===== src/rtl/mod_exp_ctrl.sv =====
// mod_exp_ctrl
//   Sequencer for one external Montgomery multiplier (64-bit operands, GO /
//   is_ready handshake). Computes result = x_in ^ e_in mod m_in with
//   left-to-right square-and-multiply:
//     XB  = MM(X, R2)            base into Montgomery domain
//     ACC = MM(1, R2) = R mod M  Montgomery "one"
//     for each exponent bit, MSB first: ACC = MM(ACC, ACC);
//                                       if bit set: ACC = MM(ACC, XB)
//     result = MM(ACC, 1)        back out of Montgomery domain
//   Every multiplier op is followed by exactly one cycle with mm_go low so
//   the multiplier clears before the next op.
//
// Optional feature (macro MOD_EXP_SKIP_LEADING_ZEROS_EN):
//   when defined, the bit index starts at the highest set bit of E instead
//   of EXP_W-1, and E = 0 skips the squaring loop entirely. When undefined,
//   all EXP_W bits are always processed (constant time w.r.t. the exponent
//   length).
//
// Ports:
//   pclk, reset   clock, synchronous active-high reset
//   start         one-cycle request, operands sampled when idle
//   x_in, e_in    base (< M) and exponent (EXP_W bits)
//   m_in, r2_in   odd modulus > 1 and R^2 mod M (R = 2^64)
//   busy, done    busy from the cycle after accept until done; done pulse
//   result        X^E mod M, held until overwritten by the next operation
//   mm_go/mm_a/mm_b/mm_m  multiplier request, operands and latched modulus
//   mm_p, mm_ready        multiplier product (bits 65:64 unused) and ready

module mod_exp_ctrl #(
  parameter int EXP_W = 64
) (
  input  logic             pclk,
  input  logic             reset,
  input  logic             start,
  input  logic [63:0]      x_in,
  input  logic [EXP_W-1:0] e_in,
  input  logic [63:0]      m_in,
  input  logic [63:0]      r2_in,
  output logic             busy,
  output logic             done,
  output logic [63:0]      result,
  output logic             mm_go,
  output logic [63:0]      mm_a,
  output logic [63:0]      mm_b,
  output logic [63:0]      mm_m,
  input  logic [65:0]      mm_p,
  input  logic             mm_ready
);

  localparam int IDX_W = (EXP_W > 1) ? $clog2(EXP_W) : 1;
  localparam logic [IDX_W-1:0] IDX_TOP = IDX_W'(EXP_W - 1);

  typedef enum logic [2:0] {
    S_IDLE, S_PRE_X, S_PRE_A, S_SQR, S_MUL, S_POST, S_GAP, S_DONE
  } state_t;

  state_t           r_state, w_state_next;
  state_t           r_ret, w_ret_next;        // state to enter after GAP
  logic [63:0]      r_x, w_x_next;
  logic [63:0]      r_r2, w_r2_next;
  logic [EXP_W-1:0] r_e, w_e_next;
  logic [63:0]      r_m, w_m_next;
  logic [63:0]      r_xb, w_xb_next;
  logic [63:0]      r_acc, w_acc_next;
  logic [63:0]      r_result, w_result_next;
  logic [IDX_W-1:0] r_idx, w_idx_next;

  // The multiplier's two extra product bits are intentionally ignored.
  logic w_unused_p;
  assign w_unused_p = ^mm_p[65:64];

`ifdef MOD_EXP_SKIP_LEADING_ZEROS_EN
  // Priority search for the highest set exponent bit; it settles while the
  // PRE_X/PRE_A ops run, so loading it at PRE_A completion costs no cycles.
  logic [IDX_W-1:0] w_msb;
  always_comb begin
    w_msb = '0;
    for (int i = 0; i < EXP_W; i++) begin
      if (r_e[i]) w_msb = IDX_W'(i);
    end
  end
`endif

  always_ff @(posedge pclk) begin
    if (reset) begin
      r_state  <= S_IDLE;
      r_ret    <= S_IDLE;
      r_x      <= '0;
      r_r2     <= '0;
      r_e      <= '0;
      r_m      <= '0;
      r_xb     <= '0;
      r_acc    <= '0;
      r_result <= '0;
      r_idx    <= '0;
    end else begin
      r_state  <= w_state_next;
      r_ret    <= w_ret_next;
      r_x      <= w_x_next;
      r_r2     <= w_r2_next;
      r_e      <= w_e_next;
      r_m      <= w_m_next;
      r_xb     <= w_xb_next;
      r_acc    <= w_acc_next;
      r_result <= w_result_next;
      r_idx    <= w_idx_next;
    end
  end

  always_comb begin
    w_state_next  = r_state;
    w_ret_next    = r_ret;
    w_x_next      = r_x;
    w_r2_next     = r_r2;
    w_e_next      = r_e;
    w_m_next      = r_m;
    w_xb_next     = r_xb;
    w_acc_next    = r_acc;
    w_result_next = r_result;
    w_idx_next    = r_idx;
    busy          = 1'b0;
    done          = 1'b0;
    mm_go         = 1'b0;
    mm_a          = '0;
    mm_b          = '0;

    case (r_state)
      S_IDLE: begin
        if (start) begin
          w_x_next     = x_in;
          w_e_next     = e_in;
          w_m_next     = m_in;
          w_r2_next    = r2_in;
          w_idx_next   = IDX_TOP;
          w_state_next = S_PRE_X;
        end
      end

      S_PRE_X: begin
        busy  = 1'b1;
        mm_go = 1'b1;
        mm_a  = r_x;
        mm_b  = r_r2;
        if (mm_ready) begin
          w_xb_next    = mm_p[63:0];
          w_ret_next   = S_PRE_A;
          w_state_next = S_GAP;
        end
      end

      S_PRE_A: begin
        busy  = 1'b1;
        mm_go = 1'b1;
        mm_a  = 64'd1;
        mm_b  = r_r2;
        if (mm_ready) begin
          w_acc_next   = mm_p[63:0];
          w_state_next = S_GAP;
`ifdef MOD_EXP_SKIP_LEADING_ZEROS_EN
          if (r_e == '0) begin
            w_ret_next = S_POST;
          end else begin
            w_idx_next = w_msb;
            w_ret_next = S_SQR;
          end
`else
          w_ret_next = S_SQR;
`endif
        end
      end

      S_SQR: begin
        busy  = 1'b1;
        mm_go = 1'b1;
        mm_a  = r_acc;
        mm_b  = r_acc;
        if (mm_ready) begin
          w_acc_next   = mm_p[63:0];
          w_state_next = S_GAP;
          // The index only moves on once the current bit is fully handled,
          // so a set bit keeps it for the following MUL.
          if (r_e[r_idx]) begin
            w_ret_next = S_MUL;
          end else if (r_idx == '0) begin
            w_ret_next = S_POST;
          end else begin
            w_idx_next = r_idx - IDX_W'(1);
            w_ret_next = S_SQR;
          end
        end
      end

      S_MUL: begin
        busy  = 1'b1;
        mm_go = 1'b1;
        mm_a  = r_acc;
        mm_b  = r_xb;
        if (mm_ready) begin
          w_acc_next   = mm_p[63:0];
          w_state_next = S_GAP;
          if (r_idx == '0) begin
            w_ret_next = S_POST;
          end else begin
            w_idx_next = r_idx - IDX_W'(1);
            w_ret_next = S_SQR;
          end
        end
      end

      S_POST: begin
        busy  = 1'b1;
        mm_go = 1'b1;
        mm_a  = r_acc;
        mm_b  = 64'd1;
        if (mm_ready) begin
          w_result_next = mm_p[63:0];
          w_ret_next    = S_DONE;
          w_state_next  = S_GAP;
        end
      end

      S_GAP: begin
        // mm_go low for this single cycle clears the multiplier.
        busy         = 1'b1;
        w_state_next = r_ret;
      end

      S_DONE: begin
        done         = 1'b1;
        w_state_next = S_IDLE;
      end

      default: w_state_next = S_IDLE;
    endcase
  end

  assign result = r_result;
  assign mm_m   = r_m;

endmodule


===== config.mk =====
export PLATFORM = asap7
export DESIGN_NAME = mod_exp_ctrl
export DESIGN_NICKNAME = d
export VERILOG_FILES = /design/src/rtl/mod_exp_ctrl.sv
export SDC_FILE = /design/constraint.sdc
export NUM_CORES = 1
export LEC_CHECK = 0
export BUFFER_PORTS_ARGS = -buffer_cell BUFx4_ASAP7_75t_R
export CAP_MARGIN = 15
export CELL_PAD_IN_SITES_DETAIL_PLACEMENT = 0
export CELL_PAD_IN_SITES_GLOBAL_PLACEMENT = 2
export CORE_MARGIN = 1.2
export CORE_UTILIZATION = 35
export CORNER = BC
export DETAILED_ROUTE_END_ITERATION = 6
export GPL_TIMING_DRIVEN = 1
export PLACE_DENSITY_LB_ADDON = 0.05
export SETUP_SLACK_MARGIN = 20.0
export SLEW_MARGIN = 20
export SYNTH_ARGS = -nofsm -noshare
export SYNTH_HDL_FRONTEND = slang
export SYNTH_SLANG_ARGS = --single-unit

===== constraint.sdc =====
# times in ps, capacitances in fF
create_clock -name pclk -period 330 [get_ports pclk]
set_clock_uncertainty 15 [all_clocks]
set_input_delay 16.5 -clock pclk [delete_from_list [all_inputs] [get_ports pclk]]
set_output_delay 16.5 -clock pclk [all_outputs]
set_load 10 [all_outputs]

# [After elaboration in Yosys (flattened, before gate mapping)]
# Cells that the tools add are included.
[word_totals] input_bits=326 word_cells=67 regBits=460 out_inout_bits=259
[classes] n_reduce_logical=16 eq_ne=15 add_sub_neg=1 magnitude_cmp=1 n_mux=24
[op_table] op="$pmux 64 s4" n=1
[op_table] op="$pmux 64 s3" n=1
[op_table] op="$mux 6" n=5
[op_table] op="$mux 3" n=9
[op_table] op="$pmux 6 s3" n=1
[op_table] op="$pmux 3 s5" n=1
[op_table] op="$ne 2x2->1 const B" n=7
[op_table] op="$eq 3x3->1 const B" n=4
[op_table] op="$pmux 3 s4" n=1
[op_table] op="$reduce_and 2->1" n=5
[op_table] op="$lt 6x7->1 const B" n=1
[op_table] op="$bmux 1 s6" n=1
[op_table] op="$eq 3x2->1 const B" n=2
[op_table] op="$logic_not 6->1" n=1
[op_table] op="$reduce_and 6->1" n=1
[op_table] op="$reduce_or 3->1" n=2
[op_table] op="$reduce_or 6->1" n=1
[op_table] op="$sub 6x1->6 const B" n=1
[op_table] op="$reduce_and 5->1" n=1
[op_table] op="$reduce_bool 5->1" n=1
[op_table] op="$reduce_or 5->1" n=1
[op_table] op="$mux 1" n=4
[op_table] op="$eq 3x1->1 const B" n=1
[op_table] op="$logic_not 3->1" n=1
[op_table] op="other kinds (3)" n=3

# [Longest topological paths before layout]
[logic_depth] depth_word=5 mapped_depth=10

# [Worst setup path before layout]
# OpenSTA, ideal clock, no wires.
[synth_timing] path_type="reg2reg" start="register r_idx[2]" end="register r_idx[1]" path_slack_ps=77.3 path_stages_with_launch=10 t_arrival_ps=224.6 path_cell_list="DFFHQNx1 > INVx3 > BUFx2 > OA211x2 > OA33x2 > AO21x1 > AND4x1 > BUFx6f > AOI211x1 > AOI221x1"
[synth_between] elab_chain_len=5
[synth_rtl] item="start: declaration" line="66" rtl="logic [IDX_W-1:0] r_idx, w_idx_next;"
[synth_rtl] item="start signal: assignment" line="106" rtl="r_idx <= w_idx_next;"
[synth_rtl] item="parallel branches: the longest is 5 deep, another holds $bmux 1 s6"
# Several ways; the timed one is not identified. The select of a mux whose other input is x is not followed.
# A chain may end at the register's enable or synchronous reset.

# [Final worst setup path]
[layout_timing] start="register r_state[0]" end="register r_m[16], in the netlist mm_m[16]"
[layout_between] elab_chain_len=2
[layout_rtl] item="start: declaration" line="57" rtl="state_t r_state, w_state_next;"
[layout_rtl] item="start signal: assignment" line="97" rtl="r_state <= w_state_next;"
[layout_rtl] item="$logic_not 3->1" line="127" rtl="case (r_state)"
[layout_rtl] item="$reduce_and 2->1 (no source line)"
[layout_rtl] item="end signal: assignment" line="102" rtl="r_m <= w_m_next;"
[layout_rtl] item="end: declaration" line="62" rtl="logic [63:0] r_m, w_m_next;"
# No other way between the ends.

==> metrics.md <==
| Metric | Value |
|---|---|
| Failing checks | `hold timing, slew limit, setup timing` |
| DR DRC count | `0` |
| Final Cycle Share | `1.172` |
| Root Buffer | `BUFx8` |
| #FFs+latches synth | `460` |
| Status | `complete, but fails checks` |
| Final core occ | `0.5583` |
| CP Capture Type | `flop` |
| Buf/Inv on CP | `4` |
| Worst slew margin | `-0.1100` |
| DRT iter0 DRCs | `667` |
| Core footprint | `874.1 um^2` |
| Chip Height | `32.17 um` |
| Via-to-Cell Ratio | `6.991` |
| Setup Viol. Count Final | `64` |
| Clock-pin slew on the worst setup and hold paths | `15 ps` |
| Synthesized area per cell | `0.1335 um^2` |
| Synth async-reset ratio | `0` |
| Post-detail-place hpwl | `6.976 mm` |
| Bufs on Longest Clock Path | `3` |
| RePlAce Congestion | `0.5602` |
| Share of layout cells above drive strength 1 | `0.6462` |
| Slew Viols, Final | `37` |
| DR WL/cell | `2.556 um` |
| Setup crit start kind | `flop` |
| Net Sw Frac | `0.3856` |
| Ant. Diodes | `0` |
| Distinct cell type count after synthesis | `33` |
| Clk network pwr share | `0.166` |
| Sequential share of the synthesized area | `0.4324` |
| NetSw | `0.003834 W` |
| Gate power share | `0.497` |
| Crit path max-delay family | `compound AO/OA/AOI/OAI gates` |
| Hold slack | `-25.52 ps` |
| Synth warn | `1` |
| CTS tree | `built` |
| Worst stage delay on the critical path | `59 ps` |
| Sequential Area | `134.2 um^2` |
| TritonRoute pass-1 iters | `5` |
| Sequential cell fraction of total power | `0.337` |
| P_int | `0.006108 W` |
| Row count | `109` |
| H-tree Lvls | `1` |
| CP Data Arrival Time | `443 ps` |
| Max rail drop VDD | `7.787 mV` |
| Crit path max fanout | `98` |
| Total GRT Usage | `0.1164` |
| Number of clock sinks | `460` |
| Syn Nets | `2,650` |
| Slew @ Worst Pin | `355.2 ps` |
| Antenna Nets Post-Route | `0` |
| Worst setup margin | `-56.73 ps` |
| Placed cell area | `367.5 um^2` |
| LEAKAGE | `326.0 nW` |
| Placed Cells | `3,008` |
| CP dominant cell by count | `BUFx3` |
| Required @ worst endpoint | `387 ps` |
| # nets final | `4,489` |
| Overflow after GRT | `0` |
| Hold Fails Final Rpt | `128` |
| Post-route minimum period | `386.7 ps` |
| RSZ-0062 raised after global routing | `true` |
| Multi-input logic area | `147.9 um^2` |
| Cell Area, Synth | `310.2 um^2` |
| Ports | `585` |
| Worst-Skew Late Latency | `76 ps` |
| Die width | `32.17 um` |
| Post-synthesis cell count | `2,324` |
| Fmax | `2586 MHz` |
| Commonest non-fill, non-tap cell in the layout | `BUFx2` |
| Port Buffers | `582` |
| Primary FF master, synth | `DFFHQNx1` |
| Tot Pwr | `0.009942 W` |
| Post-Route WL | `11.38 mm` |
| First-pass GRT wire length | `15.18 mm` |
| Critical path's slowest cell | `DFFHQNx3` |
| Critical-path cell list | `BUFx3 > BUFx3 > BUFx10 > AO32x2 > BUFx8 > AO21x1 > OA211x2` |
| Max Cap Viol | `0` |
| Worst Hold Class | `primary input to flop` |
| Largest net degree at the start of global routing | `99` |
| Pwr dens | `20,370 nW/um^2` |
| Die area | `1035 um^2` |
| Leading cell types in the layout, fill and taps excluded | `1,365 x BUFx2, 543 x OA211x2, 492 x BUFx4, 457 x DFFHQNx1, 324 x NAND2x1` |
| Critical path class | `flop to flop` |
| Initial Utilization | `0.3549` |
| Routed vias | `31,130` |
| Final instance area | `488.0 um^2` |
| Post-Layout Cell Count | `4,453` |
| FILL cells | `4,411` |
| Layout area overhead | `57.31%` |
| Total CTS buffers | `27` |
| Vias in the first global route | `25,530` |
## area by class of cell
class,instances,share of cell area
flip-flops and latches,460,0.2750
inverters,238,0.02166
multi-input cells,1384,0.3031
clock buffers,38,0.02002
repair buffers,2052,0.3623
well taps,273,0.01631
clock inverters,8,0.001584
## synth_stat cells (5+ instances only)
| cell | count | area share |
|---|---|---|
| AND2x2 | 14 | 0.0039 |
| AND3x1 | 7 | 0.0020 |
| AO21x1 | 302 | 0.085 |
| AOI221x1 | 8 | 0.0053 |
| BUFx2 | 213 | 0.050 |
| BUFx3 | 24 | 0.0068 |
| DFFHQNx1 | 460 | 0.43 |
| INVx1 | 237 | 0.033 |
| NAND2x1 | 337 | 0.095 |
| OA211x2 | 543 | 0.20 |
| OA21x2 | 5 | 0.0016 |
| OA33x2 | 8 | 0.0038 |
| OAI22x1 | 126 | 0.059 |
## through the flow
step	setup WS, ps	TNS (ps)
4_1_cts	19.52	0
6_report	-56.73	-2604
3_3_place_gp	32.98	0
2_1_floorplan	77.30	0
3_5_place_dp	34.16	0
5_1_grt	11.16	0
## metal layers
layer / up-vias / global-route usage / wire (um)
M4: 424 / 0.04196 / 1049
M6: 2 / 0 / 1
M2: 16870 / 0.2600 / 4305
M1: 11940 / - / -
M3: 1888 / 0.2298 / 5457
M7: - / 0 / 3
M5: 8 / 0.03728 / 565
## timing repair
action	in CTS	in global routing
setup endpoints to repair	131	245
pin swaps	25	33
hold buffers	617	744
gates resized for setup	146	98
setup buffers	13	13
gates cloned	8	4
endpoints found under the hold margin	460	392
## flip-flops by register name (all words and copies together) (netlist names)
register and flops:
mm_m 64, r_ret 3, r_r2 64, r_xb 64, r_state 3, result 64
r_e 64, r_x 64, r_idx 6, r_acc 64
## power by group through the flow
stage	logic (W)	clock network, W	registers, W
2_1_floorplan	0.00344	0	0.00337
3_3_place_gp	0.00424	0	0.00342
3_5_place_dp	0.00426	0	0.00342
4_1_cts	0.00459	0.00167	0.00335
5_1_grt	0.00510	0.00172	0.00338
6_report	0.00494	0.00165	0.00335
## worst paths after layout
path,from,end,slack [ps],depth (start not counted)
worst max-delay path,r_state[0],mm_m[16],-57,7
worst min-delay path,x_in[63],r_x[63],-26,4
worst max register to register,r_state[0],mm_m[16],-57,7
worst min register to register,r_ret[2],r_ret[2],30,1
## tightest hold or removal path, stage by stage
cell and delay [ps]:
BUFx2 11, BUFx4 17, BUFx2 12, OA211x2 21
## cells by family after synthesis
| kind of cell | synth area share |
|---|---|
| buf+inv | 0.09471 |
| simple gates | 0.1061 |
| flops | 0.4324 |
| compound gates | 0.3662 |
| xor+xnor | 0.0005170 |
Power figures use the tool's default switching activity.
